The PDK used here is IHP SG13G2 with a modified .lib file: the timing, capacitance and power values were changed, while the .lef, .gds and wire RC files are unchanged. All results below are for the modified .lib, and differ from what the original PDK gives.

===== src/rtl/avmm_cmd_arbiter.sv =====
// Round-robin arbiter sharing one Avalon-MM master among NUM_REQ command sources.
// One transaction in flight; read data or a timeout error goes back to the granted source.
module avmm_cmd_arbiter #(
  parameter int NUM_REQ        = 4,
  parameter int ADDR_WIDTH     = 8,
  parameter int DATA_WIDTH     = 32,
  parameter int TIMEOUT_CYCLES = 255
) (
  input  logic                            clock,
  input  logic                            reset_n,
  input  logic [NUM_REQ-1:0]              req_valid,
  output logic [NUM_REQ-1:0]              req_ready,
  input  logic [NUM_REQ*ADDR_WIDTH-1:0]   req_address,
  input  logic [NUM_REQ*DATA_WIDTH-1:0]   req_data,
  input  logic [NUM_REQ-1:0]              req_read_writen,
  output logic [NUM_REQ-1:0]              rsp_valid,
  output logic [DATA_WIDTH-1:0]           rsp_readdata,
  output logic                            rsp_error,
  output logic [ADDR_WIDTH-1:0]           avm_address,
  output logic                            avm_read,
  output logic                            avm_write,
  output logic [DATA_WIDTH-1:0]           avm_writedata,
  input  logic                            avm_waitrequest,
  input  logic [DATA_WIDTH-1:0]           avm_readdata,
  input  logic                            avm_readdatavalid,
  output logic                            busy,
  output logic [$clog2(NUM_REQ)-1:0]      grant_id
);

  localparam int GW = $clog2(NUM_REQ);
  localparam int TW = (TIMEOUT_CYCLES > 0) ? $clog2(TIMEOUT_CYCLES + 1) : 1;
  localparam logic [TW-1:0] TMAX = TW'(TIMEOUT_CYCLES);

  typedef enum logic [1:0] {S_IDLE, S_ISSUE, S_WAIT_RD, S_RESP} state_t;

  state_t                  r_state;
  logic [GW-1:0]           r_last;
  logic [GW-1:0]           r_gid;
  logic [TW-1:0]           r_timer;
  logic                    r_is_rd;
  logic                    r_err;
  logic [DATA_WIDTH-1:0]   r_rdata;
  logic [NUM_REQ-1:0]      r_req_ready;
  logic [NUM_REQ-1:0]      r_rsp_valid;
  logic [DATA_WIDTH-1:0]   r_rsp_rdata;
  logic                    r_rsp_err;
  logic [ADDR_WIDTH-1:0]   r_avm_addr;
  logic [DATA_WIDTH-1:0]   r_avm_wdata;
  logic                    r_avm_read;
  logic                    r_avm_write;
  logic                    r_busy;

  logic [GW-1:0]           w_pick;
  logic                    w_any;
  logic [TW-1:0]           w_tnext;
  logic                    w_expire;

  // First pending requester strictly after the last completed grant, wrapping.
  function automatic logic [GW-1:0] rr_pick(input logic [NUM_REQ-1:0] v,
                                            input logic [GW-1:0] last);
    logic [GW:0] j;
    logic        found;
    rr_pick = '0;
    found   = 1'b0;
    for (int k = 1; k <= NUM_REQ; k++) begin
      j = {1'b0, last} + (GW+1)'(k);
      if (j >= (GW+1)'(NUM_REQ)) j = j - (GW+1)'(NUM_REQ);
      if (!found && v[j[GW-1:0]]) begin
        found   = 1'b1;
        rr_pick = j[GW-1:0];
      end
    end
  endfunction

  assign w_any    = |req_valid;
  assign w_pick   = rr_pick(req_valid, r_last);
  assign w_tnext  = (r_timer == '1) ? r_timer : r_timer + 1'b1;
  // Completion in the expiry cycle is checked first, so it wins over the abort.
  assign w_expire = (TIMEOUT_CYCLES != 0) && (w_tnext >= TMAX);

  always_ff @(posedge clock or negedge reset_n) begin
    if (!reset_n) begin
      r_state     <= S_IDLE;
      r_last      <= GW'(NUM_REQ - 1);
      r_gid       <= '0;
      r_timer     <= '0;
      r_is_rd     <= 1'b0;
      r_err       <= 1'b0;
      r_rdata     <= '0;
      r_req_ready <= '0;
      r_rsp_valid <= '0;
      r_rsp_rdata <= '0;
      r_rsp_err   <= 1'b0;
      r_avm_addr  <= '0;
      r_avm_wdata <= '0;
      r_avm_read  <= 1'b0;
      r_avm_write <= 1'b0;
      r_busy      <= 1'b0;
    end else begin
      r_req_ready <= '0;
      r_rsp_valid <= '0;
      case (r_state)
        S_IDLE: if (w_any) begin
          r_gid               <= w_pick;
          r_req_ready[w_pick] <= 1'b1;
          r_avm_addr          <= req_address[w_pick*ADDR_WIDTH +: ADDR_WIDTH];
          r_avm_wdata         <= req_data[w_pick*DATA_WIDTH +: DATA_WIDTH];
          r_is_rd             <= req_read_writen[w_pick];
          r_avm_read          <= req_read_writen[w_pick];
          r_avm_write         <= !req_read_writen[w_pick];
          r_timer             <= '0;
          r_err               <= 1'b0;
          r_rdata             <= '0;
          r_busy              <= 1'b1;
          r_state             <= S_ISSUE;
        end
        S_ISSUE: begin
          r_timer <= w_tnext;
          if (!avm_waitrequest) begin
            r_avm_read  <= 1'b0;
            r_avm_write <= 1'b0;
            if (!r_is_rd) begin
              r_state <= S_RESP;
            end else if (avm_readdatavalid) begin
              r_rdata <= avm_readdata;
              r_state <= S_RESP;
            end else begin
              r_state <= S_WAIT_RD;
            end
          end else if (w_expire) begin
            r_avm_read  <= 1'b0;
            r_avm_write <= 1'b0;
            r_rdata     <= '0;
            r_err       <= 1'b1;
            r_state     <= S_RESP;
          end
        end
        S_WAIT_RD: begin
          r_timer <= w_tnext;
          if (avm_readdatavalid) begin
            r_rdata <= avm_readdata;
            r_state <= S_RESP;
          end else if (w_expire) begin
            r_rdata <= '0;
            r_err   <= 1'b1;
            r_state <= S_RESP;
          end
        end
        S_RESP: begin
          r_rsp_valid[r_gid] <= 1'b1;
          r_rsp_rdata        <= r_rdata;
          r_rsp_err          <= r_err;
          r_last             <= r_gid;
          r_busy             <= 1'b0;
          r_state            <= S_IDLE;
        end
        default: r_state <= S_IDLE;
      endcase
    end
  end

  assign req_ready     = r_req_ready;
  assign rsp_valid     = r_rsp_valid;
  assign rsp_readdata  = r_rsp_rdata;
  assign rsp_error     = r_rsp_err;
  assign avm_address   = r_avm_addr;
  assign avm_read      = r_avm_read;
  assign avm_write     = r_avm_write;
  assign avm_writedata = r_avm_wdata;
  assign busy          = r_busy;
  assign grant_id      = r_gid;

endmodule


===== config.mk =====
export PLATFORM = ihp-sg13g2
export DESIGN_NAME = avmm_cmd_arbiter
export DESIGN_NICKNAME = d
export VERILOG_FILES = /design/src/rtl/avmm_cmd_arbiter.sv
export SDC_FILE = /design/constraint.sdc
export NUM_CORES = 1
export LEC_CHECK = 0
export BUFFER_PORTS_ARGS = -buffer_cell sg13g2_buf_2
export CORE_ASPECT_RATIO = 1.1
export CORE_UTILIZATION = 50
export DETAILED_ROUTE_END_ITERATION = 6
export GPL_ROUTABILITY_DRIVEN = 0
export GPL_TIMING_DRIVEN = 0
export LIB_FILES = /design/modified/sg13g2_stdcell_typ_1p20V_25C.lib
export PLACE_DENSITY = 0.92
export SLEW_MARGIN = 40
export SYNTH_ARGS = -nofsm -noshare
export SYNTH_HDL_FRONTEND = slang
export SYNTH_SLANG_ARGS = --single-unit

===== constraint.sdc =====
create_clock -name clock -period 2.35 [get_ports clock]
set_input_delay 0 -clock clock [delete_from_list [all_inputs] [get_ports clock]]
set_output_delay 0 -clock clock [all_outputs]
set_load 0.05 [all_outputs]

===== ihp-sg13g2_excerpts/config.mk =====
# Some lines of ihp-sg13g2/config.mk
# The design's config.mk overrides what is set with ?=.
export DONT_USE_CELLS += \
sg13g2_lgcp_1 \
sg13g2_sighold \
sg13g2_slgcp_1 \
sg13g2_dfrbp_2
export CORE_MARGIN ?= 17.5
export PLACE_DENSITY ?= 0.65
export MIN_ROUTING_LAYER    ?= Metal2
export MAX_ROUTING_LAYER    ?= Metal5

===== ihp-sg13g2_excerpts/tech.lef =====
# Some lines of ihp-sg13g2/lef/sg13g2_tech.lef
LAYER Metal1
  TYPE ROUTING ;
  DIRECTION HORIZONTAL ;
  PITCH 0.42 ;
  WIDTH 0.16 ;
END Metal1
LAYER Metal2
  TYPE ROUTING ;
  DIRECTION VERTICAL ;
  PITCH 0.48 ;
  WIDTH 0.20 ;
END Metal2
LAYER Metal3
  TYPE ROUTING ;
  DIRECTION HORIZONTAL ;
  PITCH 0.42 ;
  WIDTH 0.20 ;
END Metal3
LAYER Metal4
  TYPE ROUTING ;
  DIRECTION VERTICAL ;
  PITCH 0.48 ;
  WIDTH 0.20 ;
END Metal4
LAYER Metal5
  TYPE ROUTING ;
  DIRECTION HORIZONTAL ;
  PITCH 0.42 ;
  WIDTH 0.20 ;
END Metal5
# Some lines of ihp-sg13g2/lef/sg13g2_stdcell.lef
SITE CoreSite
  CLASS CORE ;
  SIZE 0.48 BY 3.78 ;
END CoreSite

===== ihp-sg13g2_excerpts/setRC.tcl =====
# Some lines of ihp-sg13g2/setRC.tcl
# Resistance in kohm and capacitance in pF, per um of wire. Final timing uses extracted values instead.
set_layer_rc -layer Metal2 -resistance 2.53519E-03 -capacitance 1.69121E-04
set_layer_rc -layer Metal3 -resistance 1.54329E-03 -capacitance 1.82832E-04
set_layer_rc -layer Metal4 -resistance 6.31424E-04 -capacitance 1.66454E-04
set_layer_rc -layer Metal5 -resistance 6.84051E-04 -capacitance 8.57431E-05
set_wire_rc -signal -resistance 2.07259E-03 -capacitance 1.73072E-04
set_wire_rc -clock -resistance 2.48603E-03 -capacitance 1.44812E-04

===== ihp-sg13g2_excerpts/modified/cells.lib =====
/* Modified .lib (not the original IHP SG13G2 values) */
/* An excerpt, not the whole library; the values are the modified ones that the flow read. Cells:
   for some kinds of gate, the type with the most instances after synthesis (run 1). It also covers
   part of the worst setup path after layout (run 1). Delay tables are given for some arcs of that
   path, cut to the rows and columns near its slews and loads. Of an arc's conditions, only those
   that set its delay on the path are kept. The other tables are samples, cut to their first index
   points. Other cells, attributes and tables are omitted. */
/* /design/modified/sg13g2_stdcell_typ_1p20V_25C.lib (modified) */
library (sg13g2_stdcell_typ_1p20V_25C) {
  delay_model : table_lookup;
  capacitive_load_unit (1,pf);
  leakage_power_unit : "1pW";
  time_unit : "1ns";
  voltage_unit : "1V";
  nom_voltage : 1.2;
  power_lut_template (POWER_7x7ds1) {
    variable_1 : input_transition_time;
    variable_2 : total_output_net_capacitance;
  }
  lu_table_template (TIMING_DELAY_7x7ds1) {
    variable_1 : input_net_transition;
    variable_2 : total_output_net_capacitance;
  }
  power_lut_template (passive_POWER_7x1ds1) {
    variable_1 : input_transition_time;
  }
  cell (sg13g2_a21o_1) {
    area : 12.7008;
    cell_leakage_power : 82.3139;
    pin (X) {
      direction : "output";
      function : "((A1*A2)+B1)";
      internal_power () {
        related_pin : "B1";
        rise_power (POWER_7x7ds1) {
          index_1 ("0.0186, 0.0966, 0.174");
          index_2 ("0.001, 0.0234, 0.039");
          values ( \
            "0.00724662, 0.00772912, 0.00773078", \
            "0.0068338, 0.0072433, 0.00739878", \
            "0.00684202, 0.00711473, 0.00713272" \
          );
        }
      }
    }
    pin (A1) {
      direction : "input";
      capacitance : 0.00385896;
      rise_capacitance : 0.00384817;
      fall_capacitance : 0.00386977;
    }
    pin (A2) {
      direction : "input";
      capacitance : 0.00398642;
      rise_capacitance : 0.00404897;
      fall_capacitance : 0.00392386;
    }
    pin (B1) {
      direction : "input";
      capacitance : 0.00373691;
      rise_capacitance : 0.00382826;
      fall_capacitance : 0.00364558;
    }
  }
  cell (sg13g2_a221oi_1) {
    area : 14.5152;
    pin (Y) {
      direction : "output";
      function : "!((A1*A2)+(B1*B2)+C1)";
      timing () {
        related_pin : "B2";
        timing_sense : negative_unate;
        timing_type : combinational;
        when : "(A1 * !A2 * B1 * !C1)";
        cell_rise (TIMING_DELAY_7x7ds1) {
          index_1 ("0.174, 0.3294");
          index_2 ("0.001, 0.0234");
          values ( \
            "0.170088, 0.393488", \
            "0.205264, 0.449268" \
          );
        }
      }
    }
    pin (A1) {
      direction : "input";
      capacitance : 0.0042125;
      rise_capacitance : 0.00417657;
      fall_capacitance : 0.00424843;
    }
    pin (A2) {
      direction : "input";
      capacitance : 0.00426351;
      rise_capacitance : 0.00433208;
      fall_capacitance : 0.00419495;
    }
    pin (B1) {
      direction : "input";
      capacitance : 0.00415283;
      rise_capacitance : 0.00414102;
      fall_capacitance : 0.00416465;
    }
    pin (B2) {
      direction : "input";
      capacitance : 0.00428924;
      rise_capacitance : 0.00438106;
      fall_capacitance : 0.00419743;
    }
    pin (C1) {
      direction : "input";
      capacitance : 0.00405538;
      rise_capacitance : 0.00416539;
      fall_capacitance : 0.00394537;
    }
  }
  cell (sg13g2_and2_1) {
    area : 9.072;
    cell_leakage_power : 103.208;
    pin (X) {
      direction : "output";
      function : "(A*B)";
      timing () {
        related_pin : "A";
        timing_sense : positive_unate;
        timing_type : combinational;
        cell_rise (TIMING_DELAY_7x7ds1) {
          index_1 ("0.0186, 0.0966, 0.174");
          index_2 ("0.001, 0.0234, 0.039");
          values ( \
            "0.0855238, 0.174256, 0.230633", \
            "0.127048, 0.217036, 0.273315", \
            "0.154298, 0.245352, 0.301922" \
          );
        }
      }
    }
    pin (A) {
      direction : "input";
      capacitance : 0.00266969;
      rise_capacitance : 0.00267159;
      fall_capacitance : 0.00266778;
    }
    pin (B) {
      direction : "input";
      capacitance : 0.00266293;
      rise_capacitance : 0.00271897;
      fall_capacitance : 0.00260688;
    }
  }
  cell (sg13g2_buf_4) {
    area : 14.5152;
    pin (X) {
      direction : "output";
      function : "A";
      timing () {
        related_pin : "A";
        timing_sense : positive_unate;
        timing_type : combinational;
        cell_rise (TIMING_DELAY_7x7ds1) {
          index_1 ("0.0186, 0.0966, 0.174, 0.3294");
          index_2 ("0.001, 0.0936");
          values ( \
            "0.0935388, 0.193343", \
            "0.148582, 0.249947", \
            "0.187531, 0.292161", \
            "0.245541, 0.357254" \
          );
        }
      }
    }
    pin (A) {
      direction : "input";
      capacitance : 0.00522003;
      rise_capacitance : 0.00544147;
      fall_capacitance : 0.00499861;
    }
  }
  cell (sg13g2_buf_8) {
    area : 23.5872;
    cell_leakage_power : 270.149;
    pin (X) {
      direction : "output";
      function : "A";
    }
    pin (A) {
      direction : "input";
      capacitance : 0.0120777;
      rise_capacitance : 0.0122795;
      fall_capacitance : 0.011876;
    }
  }
  cell (sg13g2_dfrbpq_1) {
    area : 48.9888;
    cell_leakage_power : 367.572;
    pin (Q) {
      direction : "output";
      function : "IQ";
      timing () {
        related_pin : "CLK";
        timing_sense : non_unate;
        timing_type : rising_edge;
        cell_rise (TIMING_DELAY_7x7ds1) {
          index_1 ("0.0186, 0.0966");
          index_2 ("0.001, 0.0234, 0.039");
          values ( \
            "0.2204, 0.312394, 0.37347", \
            "0.273375, 0.36618, 0.427419" \
          );
        }
      }
    }
    pin (CLK) {
      direction : "input";
      capacitance : 0.00335131;
      rise_capacitance : 0.00359291;
      fall_capacitance : 0.00306944;
      internal_power () {
        rise_power (passive_POWER_7x1ds1) {
          index_1 ("0.0186, 0.0966, 0.174");
          values ( \
            "0.0129248, 0.0124728, 0.0125037" \
          );
        }
      }
    }
    pin (D) {
      direction : "input";
      capacitance : 0.00171774;
      rise_capacitance : 0.00170553;
      fall_capacitance : 0.00172996;
    }
    pin (RESET_B) {
      direction : "input";
      capacitance : 0.00615486;
      rise_capacitance : 0.00616687;
      fall_capacitance : 0.00614484;
    }
    ff (IQ,IQN) {
      clear : "RESET_B'";
      clocked_on : "CLK";
      next_state : "D";
    }
  }
  cell (sg13g2_inv_1) {
    area : 5.4432;
    cell_leakage_power : 28.3514;
    pin (Y) {
      direction : "output";
      function : "!(A)";
      timing () {
        related_pin : "A";
        timing_sense : negative_unate;
        timing_type : combinational;
        cell_rise (TIMING_DELAY_7x7ds1) {
          index_1 ("0.0186, 0.0966");
          index_2 ("0.001, 0.0234");
          values ( \
            "0.0376334, 0.155361", \
            "0.0728951, 0.233104" \
          );
        }
      }
    }
    pin (A) {
      direction : "input";
      capacitance : 0.00338359;
      rise_capacitance : 0.00344466;
      fall_capacitance : 0.00332254;
    }
  }
  cell (sg13g2_mux2_1) {
    area : 18.144;
    cell_leakage_power : 123.169;
    pin (X) {
      direction : "output";
      function : "(!S*A0)+(S*A1)";
      timing () {
        related_pin : "A1";
        timing_sense : positive_unate;
        timing_type : combinational;
        cell_fall (TIMING_DELAY_7x7ds1) {
          index_1 ("0.0966, 0.174");
          index_2 ("0.001, 0.0234, 0.039");
          values ( \
            "0.173711, 0.27599, 0.326901", \
            "0.206144, 0.311291, 0.362574" \
          );
        }
      }
      internal_power () {
        related_pin : "S";
        rise_power (POWER_7x7ds1) {
          index_1 ("0.0186, 0.0966, 0.174");
          index_2 ("0.001, 0.0234, 0.039");
          values ( \
            "0.00962138, 0.0100248, 0.010054", \
            "0.00952456, 0.00990753, 0.00996944", \
            "0.00949148, 0.00979941, 0.00986471" \
          );
        }
      }
    }
    pin (A0) {
      direction : "input";
      capacitance : 0.00414302;
      rise_capacitance : 0.00420628;
      fall_capacitance : 0.00407974;
    }
    pin (A1) {
      direction : "input";
      capacitance : 0.00429807;
      rise_capacitance : 0.00436108;
      fall_capacitance : 0.00423506;
    }
    pin (S) {
      direction : "input";
      capacitance : 0.00752496;
      rise_capacitance : 0.00759392;
      fall_capacitance : 0.007456;
    }
  }
  cell (sg13g2_mux4_1) {
    area : 38.1024;
    pin (X) {
      direction : "output";
      function : "(A0*(!S0*!S1))+(A1*(S0*!S1))+(A2*(!S0*S1))+(A3*(S0*S1))";
      timing () {
        related_pin : "S1";
        timing_sense : negative_unate;
        timing_type : combinational;
        when : "(A0 * !A2 * !S0)";
        cell_fall (TIMING_DELAY_7x7ds1) {
          index_1 ("0.0966, 0.174, 0.3294");
          index_2 ("0.001, 0.0234, 0.039");
          values ( \
            "0.191376, 0.297888, 0.351294", \
            "0.22069, 0.326573, 0.37947", \
            "0.261216, 0.366827, 0.419425" \
          );
        }
      }
    }
    pin (A0) {
      direction : "input";
      capacitance : 0.00414578;
      rise_capacitance : 0.00421056;
      fall_capacitance : 0.00408099;
    }
    pin (A1) {
      direction : "input";
      capacitance : 0.00411201;
      rise_capacitance : 0.00417282;
      fall_capacitance : 0.00405122;
    }
    pin (A2) {
      direction : "input";
      capacitance : 0.00414376;
      rise_capacitance : 0.00420597;
      fall_capacitance : 0.00408156;
    }
    pin (A3) {
      direction : "input";
      capacitance : 0.00423579;
      rise_capacitance : 0.00429625;
      fall_capacitance : 0.00417531;
    }
    pin (S0) {
      direction : "input";
      capacitance : 0.0122907;
      rise_capacitance : 0.0146477;
      fall_capacitance : 0.00993368;
    }
    pin (S1) {
      direction : "input";
      capacitance : 0.00747689;
      rise_capacitance : 0.00755922;
      fall_capacitance : 0.00739457;
    }
  }
  cell (sg13g2_nand2_1) {
    area : 7.2576;
    cell_leakage_power : 47.1224;
    pin (Y) {
      direction : "output";
      function : "!(A*B)";
      timing () {
        related_pin : "A";
        timing_sense : negative_unate;
        timing_type : combinational;
        cell_fall (TIMING_DELAY_7x7ds1) {
          index_1 ("0.174, 0.3294");
          index_2 ("0.001, 0.0234");
          values ( \
            "0.0841891, 0.257533", \
            "0.106668, 0.329158" \
          );
        }
      }
    }
    pin (A) {
      direction : "input";
      capacitance : 0.0043289;
      rise_capacitance : 0.00439146;
      fall_capacitance : 0.00426633;
    }
    pin (B) {
      direction : "input";
      capacitance : 0.00446718;
      rise_capacitance : 0.00464405;
      fall_capacitance : 0.0042903;
    }
  }
  cell (sg13g2_nor2b_1) {
    area : 9.072;
    cell_leakage_power : 48.1955;
    pin (Y) {
      direction : "output";
      function : "!(A+!B_N)";
      timing () {
        related_pin : "A";
        timing_sense : negative_unate;
        timing_type : combinational;
        cell_rise (TIMING_DELAY_7x7ds1) {
          index_1 ("0.0186, 0.0966, 0.174");
          index_2 ("0.001, 0.0234");
          values ( \
            "0.046625, 0.221876", \
            "0.0768954, 0.268435", \
            "0.0932135, 0.312579" \
          );
        }
      }
    }
    pin (A) {
      direction : "input";
      capacitance : 0.00368358;
      rise_capacitance : 0.0037767;
      fall_capacitance : 0.00359047;
    }
    pin (B_N) {
      direction : "input";
      capacitance : 0.00285507;
      rise_capacitance : 0.00289312;
      fall_capacitance : 0.00281703;
    }
  }
  cell (sg13g2_o21ai_1) {
    area : 9.072;
    cell_leakage_power : 44.324;
    pin (Y) {
      direction : "output";
      function : "!((A1+A2)*B1)";
      timing () {
        related_pin : "A1";
        timing_sense : negative_unate;
        timing_type : combinational;
        cell_rise (TIMING_DELAY_7x7ds1) {
          index_1 ("0.0186, 0.0966");
          index_2 ("0.001, 0.0234");
          values ( \
            "0.0808782, 0.270589", \
            "0.115371, 0.309799" \
          );
        }
      }
    }
    pin (A1) {
      direction : "input";
      capacitance : 0.003911;
      rise_capacitance : 0.00401845;
      fall_capacitance : 0.00380355;
    }
    pin (A2) {
      direction : "input";
      capacitance : 0.0038751;
      rise_capacitance : 0.00409195;
      fall_capacitance : 0.00365825;
    }
    pin (B1) {
      direction : "input";
      capacitance : 0.00372317;
      rise_capacitance : 0.00382756;
      fall_capacitance : 0.00361878;
    }
  }
  cell (sg13g2_or2_1) {
    area : 9.072;
    cell_leakage_power : 42.5112;
    pin (X) {
      direction : "output";
      function : "(A+B)";
      timing () {
        related_pin : "A";
        timing_sense : positive_unate;
        timing_type : combinational;
        cell_rise (TIMING_DELAY_7x7ds1) {
          index_1 ("0.0186, 0.0966");
          index_2 ("0.001, 0.0234");
          values ( \
            "0.0845501, 0.183511", \
            "0.140296, 0.240042" \
          );
        }
      }
    }
    pin (A) {
      direction : "input";
      capacitance : 0.00313531;
      rise_capacitance : 0.00312331;
      fall_capacitance : 0.0031473;
    }
    pin (B) {
      direction : "input";
      capacitance : 0.00291734;
      rise_capacitance : 0.00298318;
      fall_capacitance : 0.00285149;
    }
  }
}

# results with the modified .lib
# Cells and area after synthesis (run 1), for the excerpt's cell types
# synth_cells_by_type
lib_cell	n	area_um2
dfrbpq_1	132	6466.5
mux2_1	74	1342.7
a21o_1	43	546.1
mux4_1	41	1562.2
nor2b_1	37	335.7
o21ai_1	16	145.2
buf_8	11	259.5
nand2_1	9	65.3
inv_1	9	49.0
buf_4	7	101.6
and2_1	4	36.3
a221oi_1	2	29.0
or2_1	1	9.1
other types (17)	66	716.6
total	452	11664.7

# Slew, load and delay along the final worst setup path (run 1)
# Extracted parasitics: loads include the wires, and delays are computed at the effective capacitance, not at the whole load.
# layout_path_start
path_type	register to register
launch_clock_arrival_ns	0.5816
# layout_arcs
lib_cell	arc	edge_in_out	wire_delay_in_ns	input_slew_ns	load_pF	cell_delay_ns
dfrbpq_1	CLK->Q	rise->rise	0.0000	0.0351	0.0319	0.3568
nand2_1	A->Y	rise->fall	0.0007	0.1902	0.0177	0.2195
a221oi_1	B2->Y	fall->rise	0.0003	0.1818	0.0217	0.3793
buf_8	A->X	rise->rise	0.0006	0.3564	0.0296	0.2251
buf_8	A->X	rise->rise	0.0003	0.0561	0.1370	0.1670
buf_4	A->X	rise->rise	0.0001	0.1056	0.0272	0.1817
buf_4	A->X	rise->rise	0.0004	0.0600	0.0773	0.2047
mux4_1	S1->X	rise->fall	0.0014	0.1214	0.0186	0.2842
mux2_1	A1->X	fall->fall	0.0006	0.1203	0.0208	0.2742
# layout_path_end
t_arrival_ns	2.8792
required_time_ns	2.7460
slack_ns	-0.1332

# results with the modified .lib
==> run metrics, run 1 <==
nature of the critical path endpoint=flop; Worst Skew=0.0164 ns; share of layout cells above drive strength 1=37.1%; FF+latch count, synth=132; worst path required time=2.75 ns; critical path peak fanout=8; Clk Latency, worst-skew pair=0.60 ns; Max-Cap Viols=0; number of max-fanout violations in the final report=1; PD cells=732 mW/mm²; Clock Tree Root=buf_8; min setup slack post-route=-0.133 ns; Inserted Diodes=0; DRT Wirelength=48.7 mm; Placeable Area=0.0230 mm²; drt drc=0; Final min period=2.48 ns; DR iter-0 viols=895; CTS max path bufs=3; syn nets=656; critical-path cell list=nand2_1, a221oi_1, buf_8, buf_8, buf_4, buf_4, mux4_1, mux2_1; Post-Synthesis Cells=452; CP Launch Type=flop; Final Power=14.3 mW; largest net degree at the start of global routing=17; chip width=181 µm; post-route cell area=0.0196 mm²; Setup CP Type=flop to flop; DRT Pass-1 Iters=5; count of final setup violators=22; Avg WL per Cell=46.6 µm; HPWL after DPL=23.7 mm; die span in y=195 µm; total I/O pin count=290; relative slew slack=76.2%; Layout area overhead=67.7%; initial antenna violation count=0; Tightest Pin Transition=0.597 ns; first-pass GRT wire length=62.2 mm; Hold Vio Cnt, Final=0; DRT antenna net count=0; routed via count=7,209; Yosys warnings=1; Slew Limit Fails=0; GRT Util Overall=16.3%; total CTS buffers=49; Final nets=1,247; H-tree depth=5; worst ir drop on vdd=9830 µV; port bufs=289; Layout Utilization=85.0%; Reg clk slew, reported paths=0.05 ns; Post-Syn Area per Cell=25.8 µm²; delay of the slowest critical-path stage=0.38 ns; Max Clock Freq=403 MHz; sequential-to-total area share from yosys stat=55.4%; die area=0.0353 mm²; Post-Syn Area=0.0117 mm²; Fill cells=544; CP max stage cell=a221oi_1; vias in the first global route=7,119; Critical Path AT=2.88 ns; Avg Vias per Cell=6.90; Pleak=226 nW; tap cell count=0; CTS Sinks=132; Final Cycle Share=106%; Initial Util=50.7%; Netlist cell types=30; setup tns final=-0.894 ns; CTS tree=built; remaining global-route overflow=0; status=finished with violations; placed cell areas=0.0146 mm²; HP Class=input pin to flop; dpl ws=-1.03 ns; failing checks=fanout limit, setup timing; row cnt=42
-- worst max-delay path: cells and delay by family, from the launching register on --
| kind | cells | cell delay [ns] |
|---|---|---|
| buffers and inverters | 4 | 0.78 |
| muxes | 2 | 0.55 |
| AOI/OAI and AO/OA | 1 | 0.38 |
| DFF | 1 | 0.36 |
| and+or+nand+nor | 1 | 0.22 |
-- sequential cells by signal, summed over array words and instances (netlist names) --
| register | cells |
|---|---|
| r_timer | 8 |
| r_last | 2 |
| rsp_readdata | 32 |
| r_rdata | 32 |
| r_err | 1 |
| rsp_valid | 4 |
| avm_write | 1 |
| avm_read | 1 |
| req_ready | 4 |
| rsp_error | 1 |
| r_is_rd | 1 |
| r_state | 2 |
| grant_id | 2 |
| busy | 1 |
| avm_address | 8 |
| avm_writedata | 32 |
-- what timing repair did --
item | 4_1_cts | 5_1_grt
gates resized for setup | 20 | 15
pin swaps | 0 | 5
setup buffers | 0 | 6
hold buffers | 169 | 29
endpoints found under the setup margin | 50 | 59
endpoints found under the hold margin | 78 | 29
-- cell type report --
| cell class | count | area, µm² | area share (%) |
|---|---|---|---|
| inverters | 9 | 49.0 | 0.250 |
| clock buffers | 49 | 1500 | 7.69 |
| flip-flops and latches | 132 | 6470 | 33.1 |
| plain buffers | 31 | 577 | 2.95 |
| repair buffers | 540 | 6370 | 32.6 |
| clock inverters | 4 | 21.8 | 0.111 |
| multi-input cells | 280 | 4570 | 23.4 |
-- power by group --
part,switching (mW),internal [mW],total [mW]
Combinational,3.10,2.46,5.56
Clock,1.11,1.93,3.04
Sequential,0.572,5.15,5.72
-- final timing paths --
path | startpoint | to | slack, ns | cells past startpoint
worst max-delay path | r_last[0] | avm_address[3] | -0.13 | 8
worst min-delay path | req_address[8] | avm_address[0] | 0.03 | 3
worst max register to register | r_last[0] | avm_address[3] | -0.13 | 8
worst min register to register | r_err | r_err | 0.43 | 2
max in group asynchronous | reset_n | r_rdata[19] | 0.46 | 6
min in group asynchronous | reset_n | r_timer[7] | 0.55 | 3
-- metal layers --
layer / vias to the layer above / global-route usage (%) / wire (µm) / share of wire, %
Metal5: - / 0 / 87 / 0.18
Metal4: 12 / 2.78 / 5490 / 11
Metal3: 614 / 25.7 / 21700 / 45
Metal2: 3582 / 38.2 / 21500 / 44
Metal1: 3001 / - / - / -
-- synthesized netlist by cell type (all sizes together) --
| library cell | n | area [µm²] |
|---|---|---|
| nand3b | 1 | 12.7 |
| buf | 31 | 577 |
| inv | 9 | 49.0 |
| nor4 | 2 | 32.7 |
| nand3 | 6 | 54.4 |
| a22oi | 3 | 32.5 |
| and3 | 1 | 12.7 |
| nor2b | 37 | 336 |
| nand2b | 7 | 63.5 |
| dfrbpq | 132 | 6470 |
| mux4 | 41 | 1560 |
| nand4 | 3 | 32.7 |
| mux2 | 74 | 1340 |
| nor3 | 6 | 54.4 |
| nor2 | 13 | 102 |
| a21o | 43 | 546 |
| nand2 | 10 | 76.2 |
| and2 | 5 | 47.2 |
| a21oi | 9 | 81.6 |
| o21ai | 16 | 145 |
| a221oi | 2 | 29.0 |
| or2 | 1 | 9.07 |
-- cell families (layout without fill, tap and decap cells) --
kind of cell,count (synthesis),after routing,share of synthesized area (%)
DFF,132,132,55.4
AOI/OAI and AO/OA,73,73,7.15
buffers and inverters,40,633,5.37
and+or+nand+nor,92,92,7.14
muxes,115,115,24.9
-- cell usage in the layout (no fill, tap or decap), types with 2 or more instances in the layout --
cell | synthesis | layout
and2_1 | 4 | 4
dlygate4sd3_1 | 0 | 198
inv_1 | 9 | 13
a21oi_1 | 9 | 9
buf_1 | 6 | 41
buf_8 | 11 | 48
buf_4 | 7 | 14
a21o_1 | 43 | 43
a22oi_1 | 3 | 3
nor2_2 | 2 | 2
nand3_1 | 6 | 6
nor2_1 | 11 | 11
nand4_1 | 3 | 3
dfrbpq_2 | 0 | 2
nand2_1 | 9 | 9
nor2b_1 | 37 | 37
buf_16 | 3 | 19
mux2_1 | 74 | 74
nand2b_1 | 7 | 7
o21ai_1 | 16 | 16
nor3_1 | 6 | 6
dfrbpq_1 | 132 | 130
buf_2 | 4 | 300
a221oi_1 | 2 | 2
mux4_1 | 41 | 41
-- stage by stage --
step / hold slack, ns / cells
finish: 0.0277 / 1045
global route: 0.00482 / 1045
CTS: -0.0873 / 1010
detailed placement: 0.236 / 788
global placement: 0.235 / 741
floorplan: 0.137 / 452
No activity file was read; power rests on OpenSTA's default activity.
==> run 2, diff against run 1 <==
--- a/config.mk
+++ b/config.mk
@@ -6,13 +6,13 @@
 export NUM_CORES = 1
 export LEC_CHECK = 0
 export BUFFER_PORTS_ARGS = -buffer_cell sg13g2_buf_2
-export CORE_ASPECT_RATIO = 1.1
+export CORE_ASPECT_RATIO = 1.5
 export CORE_UTILIZATION = 50
 export DETAILED_ROUTE_END_ITERATION = 6
 export GPL_ROUTABILITY_DRIVEN = 0
 export GPL_TIMING_DRIVEN = 0
 export LIB_FILES = /design/modified/sg13g2_stdcell_typ_1p20V_25C.lib
-export PLACE_DENSITY = 0.92
+export PLACE_DENSITY = 0.91
 export SLEW_MARGIN = 40
 export SYNTH_ARGS = -nofsm -noshare
 export SYNTH_HDL_FRONTEND = slang
# results with the modified .lib
==> run 2 against run 1 <==
Compared with the run above:
- the flow finishes with violations (fanout limit)
- global-route usage hardly changed
- critical path depth fell by 1
- flip-flop and latch count is the same
- final area decreased by 0.71%
- critical path type unchanged
==> run metrics, run 2 (same netlist as run 1, synthesis figures left out) <==
status=finished with violations (unchanged); failing checks=fanout limit (was fanout limit, setup timing); Slew Limit Fails=0 (unchanged); setup tns final=0 ns (was -0.894 ns); nature of the critical path endpoint=flop (unchanged); Setup CP Type=flop to flop (unchanged); dpl ws=-1.04 ns (was -1.03 ns); commonest non-fill, non-tap cell in the layout=buf_2 (unchanged); Avg WL per Cell=45.1 µm (was 46.6 µm); Avg Vias per Cell=6.77 (was 6.90); vias in the first global route=6,979 (was 7,119); gr busiest metal=Metal2 (unchanged); CTS max path bufs=3 (unchanged); Hold Vio Cnt, Final=0 (unchanged); total I/O pin count=290 (unchanged); Clk Latency, worst-skew pair=0.60 ns (about the same); drt drc=0 (unchanged); worst path required time=2.77 ns (was 2.75 ns); count of final setup violators=0 (was 22); PD cells=731 mW/mm² (was 732 mW/mm²); Layout area overhead=66.5% (was 67.7%); Layout Utilization=84.4% (was 85.0%); first-pass GRT wire length=61.4 mm (was 62.2 mm); total CTS buffers=49 (unchanged); Critical Path AT=2.71 ns (was 2.88 ns); worst ir drop on vdd=13,300 µV (was 9830 µV); chip width=160 µm (was 181 µm); Tightest Pin Transition=0.521 ns (was 0.597 ns); Placeable Area=0.0230 mm² (about the same); r2r worst-path depth=7 (was 8); grt Metal4 use=3.07% (was 2.78%); critical path peak fanout=5 (was 8); row cnt=49 (was 42); Max-Cap Viols=0 (unchanged); relative slew slack=79.2% (was 76.2%); Final nets=1,238 (was 1,247); routing usage on Metal3=25.1% (was 25.7%); CP Launch Type=flop (unchanged); min setup slack post-route=0.0562 ns (was -0.133 ns); HP Class=input pin to flop (unchanged); Clock Tree Root=buf_8 (unchanged); H-tree depth=5 (unchanged); initial antenna violation count=0 (unchanged); DR iter-0 viols=703 (was 895); commonest non-fill, non-tap cells in the layout=buf_2, dlygate4sd3_1, dfrbpq_1 (unchanged); Hold Path Depth=3 (unchanged); GR Layer Usage Metal2=39.1% (was 38.2%); port bufs=289 (unchanged); CTS Sinks=132 (unchanged); largest net degree at the start of global routing=17 (unchanged); Reg clk slew, reported paths=0.04 ns (was 0.05 ns); Max Clock Freq=436 MHz (was 403 MHz); share of layout cells above drive strength 1=37.3% (was 37.1%); Worst Skew=0.0138 ns (was 0.0164 ns); die span in y=222 µm (was 195 µm); Inserted Diodes=0 (unchanged); DRT Wirelength=46.7 mm (was 48.7 mm); placed cell areas=0.0146 mm² (about the same); routed via count=7,013 (was 7,209); Final min period=2.29 ns (was 2.48 ns); number of max-fanout violations in the final report=1 (unchanged); DRT antenna net count=0 (unchanged); DRT Pass-1 Iters=5 (unchanged); smallest hold slack=0.0272 ns (was 0.0277 ns); Final Cycle Share=97.6% (was 106%); Pleak=227 nW (was 226 nW); HPWL after DPL=24.3 mm (was 23.7 mm); tap cell count=0 (unchanged); Initial Util=50.7% (about the same); die area=0.0355 mm² (was 0.0353 mm²); post-route cell area=0.0194 mm² (was 0.0196 mm²); GRT Util Overall=16.3% (about the same); remaining global-route overflow=0 (unchanged); CTS tree=built (unchanged)
## run 2: cell count changes in the layout (fill, tap and decap cells not counted), sizes merged
cell,previous run,this run
buf,422,419
dlygate4sd3,198,192
## run 2: final timing paths
kind	start	end	slack [ns]
max	r_timer[2]	r_rdata[25]	0.06
min	req_data[120]	avm_writedata[24]	0.03
max reg2reg	r_timer[2]	r_rdata[25]	0.06
min reg2reg	r_err	r_err	0.42
max in group asynchronous	reset_n	avm_writedata[28]	1.28
min in group asynchronous	reset_n	avm_writedata[8]	0.34
## run 2: through the flow
step                instances  total power, mW
floorplan                 452             9.15
finish                   1036             14.2
CTS                      1012             13.7
detailed placement        790             10.5
global route             1036             14.5
global placement          741             10.2
## run 2: power by group
part,internal [mW],switching [mW]
Sequential,5.14,0.542
Combinational,2.43,3.06
Clock,1.93,1.09
## run 2: repair_timing
item | CTS | global route
hold endpoints to repair | 78 | 23
setup buffers | 0 | 1
gates resized for setup | 18 | 11
pin swaps | 0 | 2
hold buffers | 169 | 23
setup endpoints to repair | 50 | 49
## run 2: area by class of cell
class | instances | area, µm²
Clock buffer | 49 | 1500
Inverter | 9 | 49.0
Timing Repair Buffer | 531 | 6220
Clock inverter | 4 | 21.8
Fill cell | 575 | 3600
Buffer | 31 | 577
Sequential cell | 132 | 6470
Multi-Input combinational cell | 280 | 4580
## run 2: critical path, cell delays in order, from the launching register on
cell,delay (ns)
dfrbpq_1,0.35
nand3_1,0.23
or2_2,0.34
a221oi_1,0.22
buf_4,0.26
nor2b_1,0.09
a21o_1,0.14
dlygate4sd3_1,0.51
## run 2: metal layers
layer   vias up  wire length [µm]
Metal1     2987                 -
Metal2     3533             21100
Metal3      489             20900
Metal4        4              4670
Metal5        -                14
